===== config.mk =====
export PLATFORM = ihp-sg13g2
export DESIGN_NAME = hier_resp_collector
export DESIGN_NICKNAME = d
export VERILOG_FILES = /design/src/rtl/hier_resp_collector.sv
export SDC_FILE = /design/constraint.sdc
export NUM_CORES = 1
export LEC_CHECK = 0
export BUFFER_PORTS_ARGS = -buffer_cell sg13g2_buf_1
export CORE_ASPECT_RATIO = 0.7
export CORE_MARGIN = 20
export CORE_UTILIZATION = 60
export CTS_BUF_LIST = sg13g2_buf_16
export CTS_CLUSTER_DIAMETER = 100
export CTS_CLUSTER_SIZE = 7
export DETAILED_ROUTE_END_ITERATION = 12
export GPL_TIMING_DRIVEN = 1
export HOLD_SLACK_MARGIN = 0.08
export PLACE_DENSITY = 0.95
export SLEW_MARGIN = 5
export SYNTH_ARGS = -nofsm -noshare
export SYNTH_HDL_FRONTEND = slang
export SYNTH_SLANG_ARGS = --single-unit

===== constraint.sdc =====
create_clock -name clk -period 3.8 [get_ports clk]
set_input_delay 0.38 -clock clk [delete_from_list [all_inputs] [get_ports clk]]
set_output_delay 0.38 -clock clk [all_outputs]
set_load 0.005 [all_outputs]

===== src/rtl/hier_resp_collector.sv =====
// hier_resp_collector: gathers valid/ready response beats from N_CHILD children,
// arbitrates round-robin, buffers them in a show-ahead FIFO and presents each
// beat upstream tagged with the index of the child that produced it.
// Optional feature macro: HIER_COLLECT_PARITY_EN adds a per-entry even-parity
// bit over {source index, payload} and the up_parity output port.
module hier_resp_collector #(
  parameter int N_CHILD    = 5,
  parameter int DATA_W     = 8,
  parameter int FIFO_DEPTH = 4
) (
  input  logic                          clk,
  input  logic                          rst_n,
  input  logic [N_CHILD-1:0]            child_valid,
  input  logic [N_CHILD*DATA_W-1:0]     child_data,
  output logic [N_CHILD-1:0]            child_ready,
  output logic                          up_valid,
  input  logic                          up_ready,
  output logic [DATA_W-1:0]             up_data,
  output logic [$clog2(N_CHILD)-1:0]    up_src,
  output logic [$clog2(FIFO_DEPTH):0]   fifo_level
`ifdef HIER_COLLECT_PARITY_EN
  ,
  output logic                          up_parity
`endif
);

  localparam int IDX_W = $clog2(N_CHILD);
  localparam int PTR_W = $clog2(FIFO_DEPTH);
  localparam int LVL_W = PTR_W + 1;
  localparam logic [LVL_W-1:0] DEPTH_L  = LVL_W'(FIFO_DEPTH);
  localparam logic [IDX_W-1:0] LAST_IDX = IDX_W'(N_CHILD - 1);

  logic [DATA_W-1:0] mem_data [FIFO_DEPTH];
  logic [IDX_W-1:0]  mem_src  [FIFO_DEPTH];
`ifdef HIER_COLLECT_PARITY_EN
  logic              mem_par  [FIFO_DEPTH];
`endif

  logic [PTR_W-1:0]  wr_ptr;
  logic [PTR_W-1:0]  rd_ptr;
  logic [IDX_W-1:0]  rr_ptr;
  logic [IDX_W-1:0]  cand;
  logic [IDX_W-1:0]  grant_idx;
  logic              grant_found;
  logic              can_push;
  logic              push;
  logic              pop;
  logic [DATA_W-1:0] grant_data;

  assign up_valid = (fifo_level != '0);
  assign pop      = up_valid && up_ready;
  // Reset gates acceptance so no child sees ready while the collector is held in reset.
  assign can_push = rst_n && ((fifo_level < DEPTH_L) || pop);
  assign push     = can_push && grant_found;

  assign grant_data = child_data[int'(grant_idx)*DATA_W +: DATA_W];

  // Show-ahead head: outputs come straight from the stored entry at the read pointer.
  assign up_data = mem_data[rd_ptr];
  assign up_src  = mem_src[rd_ptr];
`ifdef HIER_COLLECT_PARITY_EN
  assign up_parity = mem_par[rd_ptr];
`endif

  // Round-robin search: first valid child starting at rr_ptr, wrapping mod N_CHILD.
  always_comb begin
    grant_found = 1'b0;
    grant_idx   = '0;
    cand        = '0;
    for (int off = 0; off < N_CHILD; off++) begin
      cand = IDX_W'((int'(rr_ptr) + off) % N_CHILD);
      if (!grant_found && child_valid[cand]) begin
        grant_found = 1'b1;
        grant_idx   = cand;
      end
    end
  end

  // One-hot ready to the granted child, only when the FIFO can take the beat.
  always_comb begin
    child_ready = '0;
    if (push) child_ready[grant_idx] = 1'b1;
  end

  // FIFO storage; entries are cleared on reset so the head reads zero afterwards.
  always_ff @(posedge clk or negedge rst_n) begin
    if (!rst_n) begin
      for (int i = 0; i < FIFO_DEPTH; i++) begin
        mem_data[i] <= '0;
        mem_src[i]  <= '0;
`ifdef HIER_COLLECT_PARITY_EN
        mem_par[i]  <= 1'b0;
`endif
      end
    end else if (push) begin
      mem_data[wr_ptr] <= grant_data;
      mem_src[wr_ptr]  <= grant_idx;
`ifdef HIER_COLLECT_PARITY_EN
      mem_par[wr_ptr]  <= ^{grant_idx, grant_data};
`endif
    end
  end

  // Pointers wrap naturally since FIFO_DEPTH is a power of two; level tracks push/pop.
  always_ff @(posedge clk or negedge rst_n) begin
    if (!rst_n) begin
      wr_ptr     <= '0;
      rd_ptr     <= '0;
      fifo_level <= '0;
    end else begin
      if (push) wr_ptr <= wr_ptr + 1'b1;
      if (pop)  rd_ptr <= rd_ptr + 1'b1;
      case ({push, pop})
        2'b10:   fifo_level <= fifo_level + 1'b1;
        2'b01:   fifo_level <= fifo_level - 1'b1;
        default: fifo_level <= fifo_level;
      endcase
    end
  end

  // Priority pointer moves just past the most recently granted child.
  always_ff @(posedge clk or negedge rst_n) begin
    if (!rst_n) begin
      rr_ptr <= '0;
    end else if (push) begin
      rr_ptr <= (grant_idx == LAST_IDX) ? '0 : grant_idx + 1'b1;
    end
  end

  a_no_overflow: assert property (@(posedge clk) disable iff (!rst_n)
    (fifo_level == DEPTH_L) |-> (!push || pop));
  a_no_underflow: assert property (@(posedge clk) disable iff (!rst_n)
    (fifo_level == '0) |-> !pop);
  a_level_bound: assert property (@(posedge clk) disable iff (!rst_n)
    fifo_level <= DEPTH_L);
  a_ready_onehot: assert property (@(posedge clk) disable iff (!rst_n)
    $onehot0(child_ready));
  a_head_stable: assert property (@(posedge clk) disable iff (!rst_n)
    (up_valid && !up_ready) |=> ($stable(up_data) && $stable(up_src)));

endmodule


== Word level (Yosys, flattened, before mapping) ==
Index checks and enable logic that the tools add are counted.

* Bits in registers: 54
* Bits of input ports: 48
* Output and inout port bits: 20
* Word-level logic and storage cells: 96

* Add/subtract/negate cells: 9
* Divide/modulo/power cells: 5
* Magnitude comparators: 11
* Eq/ne operators: 3
* Shift operators: 1
* Multiplexer cells: 37
* Bitwise logic cells: 2
* Reduce and logical (&&, ||, !) cells: 16

{| class="wikitable"
|+ Operators by type and width
! kind !! count
|-
| 32-bit by 4-bit modulo with 32-bit output, second input constant || 4
|-
| 40-bit by 7-bit indexed part select with 8-bit output || 1
|-
| 32-bit bitwise mux || 1
|-
| 4-bit by 4-bit modulo with 32-bit output, second input constant || 1
|-
| 3-bit two-way mux || 9
|-
| 3-bit by 4-bit less-than comparator with 1-bit output, second input constant || 6
|-
| 8-bit two-way mux || 3
|-
| 8-bit binary-select mux with 2-bit select || 1
|-
| 8-bit demux with 2-bit select || 1
|-
| 1-bit binary-select mux with 3-bit select || 5
|-
| 12-bit bitwise mux || 1
|-
| 1-bit two-way mux || 11
|-
| 1-bit logical AND || 9
|-
| 3-bit by 2-bit adder with 4-bit output, second input constant || 2
|-
| 3-bit by 1-bit adder with 3-bit output, second input constant || 2
|-
| 3-bit binary-select mux with 2-bit select || 1
|-
| 3-bit demux with 2-bit select || 1
|-
| 3-bit >= comparator, second input constant || 2
|-
| 2-bit NOT with 3-bit output || 2
|-
| 3-bit case mux with 2 select lines || 1
|-
| 5-bit two-way mux || 1
|-
| 2-bit by 1-bit adder with 2-bit output, second input constant || 2
|-
| 3-bit by 1-bit adder with 4-bit output, second input constant || 1
|-
| 3-bit by 3-bit adder with 4-bit output, second input constant || 1
|-
| other kinds (12) || 15
|}

== Longest topological paths before layout ==
Gate-level depths: netlist of run 1.

* Depth after elaboration: 21
* Gate-level depth with buffers: 14
* Mapped depth without buffers: 9

== Worst setup path before layout of run 1 ==
Ideal clock, no wire load.

* Kind: input -> output
* Start point: input port child_valid[2]
* End point: output port child_ready[0]
* Arrival time: 1778 ps
* Required time: 3420 ps
* Slack: 1642 ps
* Cell stages on the path: 12
* Buffers on the path: 4
* Cells stage by stage: buf_2 > nor2b_1 > a221oi_1 > or3_1 > buf_4 > a21o_1 > nand4_1 > a221oi_1 > buf_4 > buf_8 > nand4_1 > nor3_1

* Word-level cells in the longest chain between the ends: 20

{| class="wikitable"
|+ Ends and longest elaborated chain
! element !! line !! RTL
|-
| start, declared || 13 || <nowiki>input logic [N_CHILD-1:0] child_valid,</nowiki>
|-
| 1-bit binary-select mux with 3-bit select || 72 || <nowiki>if (!grant_found && child_valid[cand]) begin</nowiki>
|-
| 1-bit two-way mux (not written as such) || 72 ||
|-
| 1-bit two-way mux || 72 ||
|-
| 1-bit logical NOT || 72 ||
|-
| 1-bit logical AND || 72 ||
|-
| 1-bit two-way mux || 72 ||
|-
| 1-bit logical NOT || 72 ||
|-
| 1-bit logical AND || 72 ||
|-
| [... 4 more ...] || - ||
|-
| 1-bit logical NOT || 72 ||
|-
| 1-bit logical AND || 72 ||
|-
| 3-bit two-way mux || 72 ||
|-
| 3-bit by 4-bit less-than comparator with 1-bit output (not written as such) / 3-bit by 1-bit >= comparator with 1-bit output (equally long branches) || 82 || <nowiki>if (push) child_ready[grant_idx] = 1'b1;</nowiki>
|-
| 1-bit logical AND (not written as such) || 82 ||
|-
| 1-bit two-way mux (not written as such) || 82 ||
|-
| 1-bit demux with 3-bit select || 82 ||
|-
| 5-bit two-way mux * || 82 ||
|-
| end, declared || 15 || <nowiki>output logic [N_CHILD-1:0] child_ready,</nowiki>
|}

Every way passes the cells marked *; elsewhere a longest branch is shown, timed or not. The select of a mux whose other input is x is not followed.

== Worst setup path in the final report of run 1 ==
* Start point: register rr_ptr[0]
* End point: register mem_data[11] (netlist bit)

* Word-level cells in the longest chain between the ends: 18

{| class="wikitable"
|+ Ends and longest elaborated chain
! element !! line !! RTL
|-
| start, declared || 41 || <nowiki>logic [IDX_W-1:0] rr_ptr;</nowiki>
|-
| start signal, assigned || 126 || <nowiki>rr_ptr <= (grant_idx == LAST_IDX) ? '0 : grant_idx + 1'b1;</nowiki>
|-
| branches (longest 18 deep; another with 32-bit by 4-bit modulo with 32-bit output) || - ||
|-
| end signal, assigned by index || 96 || <nowiki>mem_data[wr_ptr] <= grant_data;</nowiki>
|-
| end, declared || 33 || <nowiki>logic [DATA_W-1:0] mem_data [FIFO_DEPTH];</nowiki>
|}

Several ways; the timed one is not identified. The select of a mux whose other input is x is not followed.
A chain may end at the register's enable or synchronous reset.

==> results.py, run 1 <==
metrics = {
    "power": {
        "powerDensity_nw_per_um2": 450,
        "leakagePower_nw": 245,
        "worst_ir_drop_vdd_v": 0.00690,
    },
    "clock_network": {
        "htree_levels": 3,
        "post_cts_resize_count": 0,
        "clkSinkCount": 54,
        "clockBufferDepth": 2,
        "cts_tree": "built",
        "cts_hold_buf": 0,
        "cts_buffers": 9,
        "clk_pin_slew_ps": 20,
        "insertion_delay_ps": 160,
        "root_buffer": "buf_16",
        "postCtsSetupRepairBufs": 0,
    },
    "synth": {
        "yosys_warnings": 1,
        "synth.net_count": 462,
        "seq_area_frac_synth_pct": 39.4,
        "syn_area_um2": 6720,
        "syn_area_per_cell_um2": 16.2,
        "synth_ff_type": "dfrbpq_1",
        "syn_inst": 414,
        "ys_ff_latch": 54,
        "synth_cell_type_count": 37,
    },
    "cells_and_area": {
        "most-common-layout-cells": "buf_1, o21ai_1, dfrbpq_1",
        "antenna_cells": 0,
        "finalNetCount": 541,
        "drive_gt1_share_pct": 4.46,
        "final_common_cell": "buf_1",
        "finish.instance_area_um2": 7450,
        "final_cells": 493,
        "area_growth_pct": 10.8,
    },
    "sta": {
        "finClkSkew_ps": 3.55,
        "hold_ws_ps": 282,
        "fin_tns_setup_ps": 0,
        "timing.fmax_mhz": 346,
        "hold_violations": 0,
        "setup_viol": 0,
        "worst_slew_pin_slew_ps": 468,
        "maxSlewHeadroom_pct": 81.3,
        "rsz0062_at_grt": "false",
        "layout_min_cycle_time_ps": 2890,
        "slew_violations": 0,
        "min_period_over_period_pct": 76.1,
        "drv_fanout": 0,
    },
    "place": {
        "place_hpwl_mm": 12.3,
        "postPlaceCellArea_um2": 7030,
        "io_buffer_count": 67,
        "dp_cells": 482,
        "gp_congestion": 0.571,
    },
    "flow_run": {
        "cap_violations": 0,
    },
    "setup_path": {
        "crit_type": "reg2reg",
        "cp_data_arrival_time_ps": 2910,
        "timing.critical_path.mode_cell": "buf_1",
        "worst_setup_path_end_kind": "flip-flop",
        "max_stage_delay_ps": 380,
        "crit_slowest_cell": "mux4_1",
        "worstPathRequired_ps": 3820,
        "cp_num_buf_inv": 4,
        "crit_family": "buffers and inverters",
        "critPathLaunchType": "flip-flop",
        "path_cells": "buf_1, buf_1, and2_1, a221oi_1, or3_1, nand4_1, nand4_1, a221oi_1, buf_1, buf_1, mux4_1, o21ai_1",
        "crit_fanout": 8,
    },
    "floorplanning": {
        "boundaryPins": 68,
        "taps": 0,
        "die_h_um": 129,
        "die_area_um2": 21400,
        "initial_utilization_pct": 64.0,
        "row_count": 22,
        "fp.dieW_um": 166,
        "coreArea_um2": 10500,
    },
    "route": {
        "wl_metal2_mm": 7.53,
        "ant_nets": 0,
        "drc": 0,
        "drt-pass1-iter-count": 4,
        "routed_via_density": 7.56,
        "wl_metal3_mm": 7.08,
        "wire_per_inst_um": 33.5,
        "dr_wl_metal4_mm": 1.84,
        "wl_mm": 16.5,
        "vias": 3727,
        "drt_iter0_drc": 339,
    },
    "global_routing": {
        "grtUsageTotal_pct": 10.5,
        "grt_max_degree": 9,
        "grt_pass1_wl_mm": 25.3,
        "grt_pass1_vias": 3656,
        "grt_antenna_before_repair": 0,
        "overflow": 0,
    },
    "hold_path": {
        "hold_path_class": "reg2reg",
    },
    "run_status": {
        "status": "completed",
    },
}
## stage by stage
step                      setup slack, ps  power (mW)  utilization (%)
after floorplan                      1640        2.51                -
after global placement               1130        2.71             66.9
after detailed placement              946        2.78             66.9
after CTS                             939        3.33             70.9
after global routing                  750        3.50             70.9
final                                 908        3.35             70.9
## worst paths after layout
kind	startpoint	end	cells after the start	slack [ps]
setup / recovery	rr_ptr[0]$_DFFE_PN0P_	mem_data[11]$_DFFE_PN0P_	12	910
hold / removal	mem_src[10]$_DFFE_PN0P_	mem_src[10]$_DFFE_PN0P_	2	280
setup reg to reg	rr_ptr[0]$_DFFE_PN0P_	mem_data[11]$_DFFE_PN0P_	12	910
hold reg to reg	mem_src[10]$_DFFE_PN0P_	mem_src[10]$_DFFE_PN0P_	2	280
max in group asynchronous	rst_n	mem_data[1]$_DFFE_PN0P_	5	2230
min in group asynchronous	rst_n	wr_ptr[1]$_DFFE_PN0P_	2	770
## kinds of logic (layout without fill, tap and decap cells)
kind of cell	Yosys count	after routing	share of synthesized area [%]
AND/OR/NAND/NOR	115	115	15.4
multiplexers	28	28	13.5
buffers and inverters	82	161	10.5
XOR/XNOR	4	4	0.864
AO/OA/AOI/OAI	131	131	20.3
flip-flops	54	54	39.4
## report_power, final
group / switching [mW] / internal [mW]
clock: 0.161 / 0.346
sequential: 0.129 / 1.14
combinational: 0.855 / 0.723
total: 1.14 / 2.21
## worst register-to-register path: stages, from the launching register on
cell and delay, ps:
dfrbpq_1 270, buf_1 230, buf_1 180, and2_1 120, a221oi_1 90, or3_1 240, nand4_1 80, nand4_1 120
a221oi_1 280, buf_1 300, buf_1 310, mux4_1 390, o21ai_1 150
## flip-flops by register name, indices dropped and copies added (netlist names)
name,flops
mem_src,12
rr_ptr,3
wr_ptr,2
rd_ptr,2
mem_data,32
fifo_level,3
## synthesized netlist by cell type (2+ instances only)
master    number  share of area [%]
buf_4          5                1.1
a21oi_1       13                1.8
nand3b_1       2               0.38
nor2_1        20                2.2
a21oi_2        4               0.86
buf_16         2                1.4
mux2_1         7                1.9
nand4_1       10                1.6
inv_1         42                3.4
xnor2_1        4               0.86
dfrbpq_1      54                 39
a21o_1        13                2.5
a22oi_1       37                6.0
or2_1          8                1.1
o21ai_1       56                7.6
nor2b_1        8                1.1
mux4_1        20                 11
buf_1          8               0.86
a221oi_1       8                1.7
buf_2         22                3.0
nand2_2        2               0.32
and4_1         2               0.43
buf_8          2               0.70
nor3_1         4               0.54
nor2b_2        3               0.57
and2_1        14                1.9
nand2_1       26                2.8
nand2b_1       2               0.27
nand3_1        8                1.1
## cell type report
cell class | instances | area [um2]
multi-input cells | 278 | 3370
fillers | 452 | 3050
flip-flops and latches | 54 | 2650
repair buffers | 107 | 777
clock buffers | 9 | 408
inverters | 43 | 236
clock inverters | 2 | 10.9
## metal layers
layer | share of wire, % | track usage [%]
Metal5 | 0.25 | 0
Metal4 | 11 | 1.22
Metal3 | 43 | 15.1
Metal2 | 46 | 27.5
No activity file was read; power rests on OpenSTA's default activity.
==> run 2: changes to the inputs <==
Settings changed: CORE_UTILIZATION 60 to 58, PLACE_DENSITY 0.95 to 0.93.
Clock period 3.8 ns to 2.9 ns, I/O delays scaled along.
==> results.py, run 2 (same netlist as run 1, synthesis figures left out) <==
metrics = {
    "hold_path": {
        "hold_start": "mem_src[7]$_DFFE_PN0P_",
        "hold_path_class": "reg2reg",
    },
    "floorplanning": {
        "die_area_um2": 21900,
        "taps": 0,
        "fp.dieW_um": 169,
        "row_count": 23,
        "boundaryPins": 68,
        "die_h_um": 130,
        "coreArea_um2": 11100,
        "initial_utilization_pct": 60.3,
    },
    "cells_and_area": {
        "drive_gt1_share_pct": 4.88,
        "seqCellArea_um2": 2650,
        "finalNetCount": 540,
        "most-common-layout-cells": "buf_1, o21ai_1, dfrbpq_1",
        "largest_reg_flops": 32,
        "top_register": "mem_data",
        "fin_util_pct": 66.9,
        "area_growth_pct": 11.0,
        "largestRegisters": "mem_data (32), mem_src (12)",
        "multiInputGateArea_um2": 3370,
        "final_common_cell": "buf_1",
        "antenna_cells": 0,
        "n_fill_cell": 544,
    },
    "clock_network": {
        "post_cts_resize_count": 0,
        "cts_tree": "built",
        "cts_buffers": 9,
        "cts_hold_buf": 0,
        "htree_levels": 3,
        "clkSinkCount": 54,
        "clockBufferDepth": 2,
        "clk_pin_slew_ps": 20,
        "insertion_delay_ps": 170,
        "postCtsSetupRepairBufs": 0,
        "root_buffer": "buf_16",
    },
    "global_routing": {
        "grt_pass1_vias": 3605,
        "grt_antenna_before_repair": 0,
        "grtUsageTotal_pct": 9.47,
        "grt_max_degree": 9,
        "grt_pass1_wl_mm": 24.1,
        "overflow": 0,
    },
    "sta": {
        "min_period_over_period_pct": 91.9,
        "setup_viol": 0,
        "hold_violations": 0,
        "slew_violations": 0,
        "maxSlewHeadroom_pct": 77.5,
        "layout_min_cycle_time_ps": 2670,
        "timing.fmax_mhz": 375,
        "worst_slew_pin_slew_ps": 563,
        "drv_fanout": 0,
        "fin_tns_setup_ps": 0,
        "rsz0062_at_grt": "false",
        "hold_ws_ps": 290,
        "finClkSkew_ps": 3.10,
    },
    "route": {
        "drt_iter0_drc": 391,
        "routed_via_density": 7.21,
        "drt-pass1-iter-count": 4,
        "wire_per_inst_um": 31.3,
        "ant_nets": 0,
        "vias": 3548,
        "wl_mm": 15.4,
        "drc": 0,
    },
    "setup_path": {
        "cp-startpoint": "rr_ptr[0]$_DFFE_PN0P_",
        "r2r_slack_ps": 260,
        "critPathLaunchType": "flip-flop",
        "cp_data_arrival_time_ps": 2380,
        "worst_setup_path_end_kind": "output pin",
        "crit_fanout": 7,
        "worstPathRequired_ps": 2610,
        "crit_type": "reg2out",
        "r2r-start": "rr_ptr[0]$_DFFE_PN0P_",
    },
    "place": {
        "io_buffer_count": 67,
        "place_hpwl_mm": 11.8,
        "gp_congestion": 0.566,
    },
    "flow_run": {
        "cap_violations": 0,
    },
    "run_status": {
        "status": "completed",
    },
    "power": {
        "leakagePower_nw": 277,
        "powerDensity_nw_per_um2": 588,
        "total_power_mw": 4.39,
        "worst_ir_drop_vdd_v": 0.0106,
    },
}
[run 2: cell count changes in the layout (fill, tap and decap cells not counted), sizes merged]
cell and change:
buf -1
[run 2: area by class of cell]
| cell class | count | area share (%) |
|---|---|---|
| clock buffer | 9 | 5.47 |
| clock inverter | 2 | 0.146 |
| inverter | 43 | 3.16 |
| multi-input combinational | 278 | 45.2 |
| sequential | 54 | 35.5 |
| timing repair buffer | 106 | 10.6 |
[run 2: routing by layer]
layer | global-route usage (%) | vias up | routed length [um]
Metal5 | 0 | - | 31
Metal4 | 0.226 | 6 | 1060
Metal3 | 15.4 | 205 | 6920
Metal2 | 23.1 | 1641 | 7410
Metal1 | - | 1696 | -
[run 2: metrics by stage]
stage          cells  area (um2)  setup slack, ps
6_report         492        7460              234
5_1_grt          492        7460             99.8
4_1_cts          492        7460              278
3_5_place_dp     481        7040              390
3_3_place_gp     481        7040              480
2_1_floorplan    414        6720              922
[run 2: power breakdown]
| group | total [mW] | switching, mW | internal, mW |
|---|---|---|---|
| registers | 1.65 | 0.158 | 1.49 |
| logic | 2.07 | 1.10 | 0.970 |
| clock network | 0.670 | 0.217 | 0.453 |
| total | 4.39 | 1.47 | 2.91 |
[run 2: worst paths after layout]
| kind | to | depth (start not counted) |
|---|---|---|
| setup / recovery | child_ready[2] | 11 |
| hold / removal | mem_src[7]$_DFFE_PN0P_ | 2 |
| setup reg to reg | mem_data[31]$_DFFE_PN0P_ | 10 |
| hold reg to reg | mem_src[7]$_DFFE_PN0P_ | 2 |
| max in group asynchronous | mem_data[19]$_DFFE_PN0P_ | 5 |
| min in group asynchronous | fifo_level[0]$_DFFE_PN0P_ | 2 |
[run 2: worst max-delay path, cell delays in order (launching register included)]
cell,delay (ps)
dfrbpq_1,250
buf_1,190
mux2_2,240
a21o_1,150
a221oi_1,240
nor2b_2,250
nand3_1,130
o21ai_1,130
a22oi_1,250
buf_1,180
nor2_1,100
buf_1,100
==> run 3: changes to the inputs <==
--- a/config.mk
+++ b/config.mk
@@ -8,5 +8,5 @@
 export BUFFER_PORTS_ARGS = -buffer_cell sg13g2_buf_1
 export CORE_ASPECT_RATIO = 0.7
-export CORE_MARGIN = 20
+export CORE_MARGIN = 35
 export CORE_UTILIZATION = 58
 export CTS_BUF_LIST = sg13g2_buf_16
==> constraint.sdc (replaced) <==
create_clock -name clk -period 2.9 [get_ports clk]
set_input_delay 0.58 -clock clk [delete_from_list [all_inputs] [get_ports clk]]
set_output_delay 0.58 -clock clk [all_outputs]
set_load 0.005 [all_outputs]
==> results.py, run 3 (same netlist as run 1, synthesis figures left out) <==
metrics = {
    "sta": {
        "worst_slew_pin_slew_ps": 521,
        "rsz0062_at_grt": "false",
        "hold_violations": 0,
        "fin_tns_setup_ps": 0,
        "drv_fanout": 0,
        "layout_min_cycle_time_ps": 2830,
        "timing.fmax_mhz": 354,
        "setup_viol": 0,
        "slew_violations": 0,
        "maxSlewHeadroom_pct": 79.2,
        "min_period_over_period_pct": 97.4,
        "finClkSkew_ps": 3.96,
        "hold_ws_ps": 283,
    },
    "route": {
        "vias": 3694,
        "drt-pass1-iter-count": 5,
        "wire_per_inst_um": 34.4,
        "wl_mm": 17.2,
        "drc": 0,
        "routed_via_density": 7.37,
        "ant_nets": 0,
        "drt_iter0_drc": 376,
    },
    "cells_and_area": {
        "finalNetCount": 549,
        "top_register": "mem_data",
        "most-common-layout-cells": "buf_1, o21ai_1, dfrbpq_1",
        "seqCellArea_um2": 2650,
        "n_fill_cell": 506,
        "final_common_cell": "buf_1",
        "multiInputGateArea_um2": 3370,
        "area_growth_pct": 11.7,
        "antenna_cells": 0,
        "drive_gt1_share_pct": 4.79,
        "largest_reg_flops": 32,
        "largestRegisters": "mem_data (32), mem_src (12)",
    },
    "run_status": {
        "status": "completed",
    },
    "global_routing": {
        "overflow": 0,
        "grt_pass1_vias": 3632,
        "grtUsageTotal_pct": 6.93,
        "grt_antenna_before_repair": 0,
        "grt_pass1_wl_mm": 25.4,
        "grt_max_degree": 9,
    },
    "floorplanning": {
        "die_area_um2": 31800,
        "row_count": 23,
        "fp.dieW_um": 199,
        "initial_utilization_pct": 60.3,
        "die_h_um": 160,
        "coreArea_um2": 11100,
        "taps": 0,
        "boundaryPins": 68,
    },
    "place": {
        "place_hpwl_mm": 12.9,
        "gp_congestion": 0.555,
        "io_buffer_count": 67,
    },
    "setup_path": {
        "r2r_slack_ps": 190,
        "cp_data_arrival_time_ps": 2250,
        "crit_type": "in2out",
        "critPathLaunchType": "input port",
        "crit_fanout": 8,
        "worstPathRequired_ps": 2320,
        "worst_setup_path_end_kind": "output pin",
    },
    "clock_network": {
        "cts_buffers": 9,
        "clk_pin_slew_ps": 20,
        "insertion_delay_ps": 160,
        "cts_hold_buf": 0,
        "cts_tree": "built",
        "clkSinkCount": 54,
        "htree_levels": 3,
        "root_buffer": "buf_16",
        "clockBufferDepth": 2,
    },
    "power": {
        "leakagePower_nw": 282,
        "powerDensity_nw_per_um2": 590,
        "worst_ir_drop_vdd_v": 0.0105,
    },
    "flow_run": {
        "cap_violations": 0,
    },
    "hold_path": {
        "hold_path_class": "reg2reg",
    },
}
## run 3: metal layers
| metal | vias to the layer above | wire length [um] | track usage [%] | share of wire [%] |
|---|---|---|---|---|
| Metal1 | 1715 | - | - | - |
| Metal4 | 11 | 1570 | 0.392 | 9.1 |
| Metal2 | 1693 | 7790 | 16.6 | 45 |
| Metal3 | 275 | 7820 | 11.2 | 45 |
| Metal5 | - | 56 | 0 | 0.32 |
## run 3: timing repair
action                                  CTS  global route
endpoints found under the setup margin    0             2
resized for setup                         0             0
endpoints found under the hold margin     0             0
setup buffers                             0             3
## run 3: critical path: stages
cell and delay (ps):
buf_1 130, mux2_2 190, a21o_1 150, a221oi_1 250, nor2b_2 250, and2_1 120, a221oi_1 100, buf_1 110
or2_1 140, nor2_1 100, buf_1 130
## run 3: stage by stage
stage | instance area (um2) | std cells | power (mW) | setup slack [ps] | util, %
final | 7510 | 501 | 4.43 | 74.3 | 67.4
after global routing | 7510 | 501 | 4.61 | 6.70 | 67.4
after CTS | 7490 | 498 | 4.38 | 48.1 | 67.2
after detailed placement | 7070 | 487 | 3.68 | 74.9 | 63.4
after global placement | 7070 | 487 | 3.58 | 131 | 63.4
after floorplan | 6720 | 414 | 3.29 | 342 | -
## run 3: report_power, final
part           internal [mW]  total, mW  switching, mW
Clock                  0.453      0.667          0.214
Sequential              1.49       1.67          0.183
Combinational          0.968       2.09           1.12
Total                   2.91       4.43           1.52
## run 3: layout make-up
| cell class | count | share of cell area (%) |
|---|---|---|
| timing repair buffer | 115 | 11.2 |
| multi-input combinational | 278 | 44.9 |
| clock inverter | 2 | 0.145 |
| clock buffer | 9 | 5.44 |
| sequential | 54 | 35.2 |
| inverter | 43 | 3.14 |
## run 3: final timing paths
path	from	endpoint	cells after the start
hold reg to reg	mem_src[3]$_DFFE_PN0P_	mem_src[3]$_DFFE_PN0P_	2
min in group asynchronous	rst_n	mem_data[23]$_DFFE_PN0P_	1
setup / recovery	child_valid[1]	child_ready[3]	11
hold / removal	mem_src[3]$_DFFE_PN0P_	mem_src[3]$_DFFE_PN0P_	2
max in group asynchronous	rst_n	mem_data[30]$_DFFE_PN0P_	4
setup reg to reg	rr_ptr[2]$_DFFE_PN0P_	mem_data[24]$_DFFE_PN0P_	13
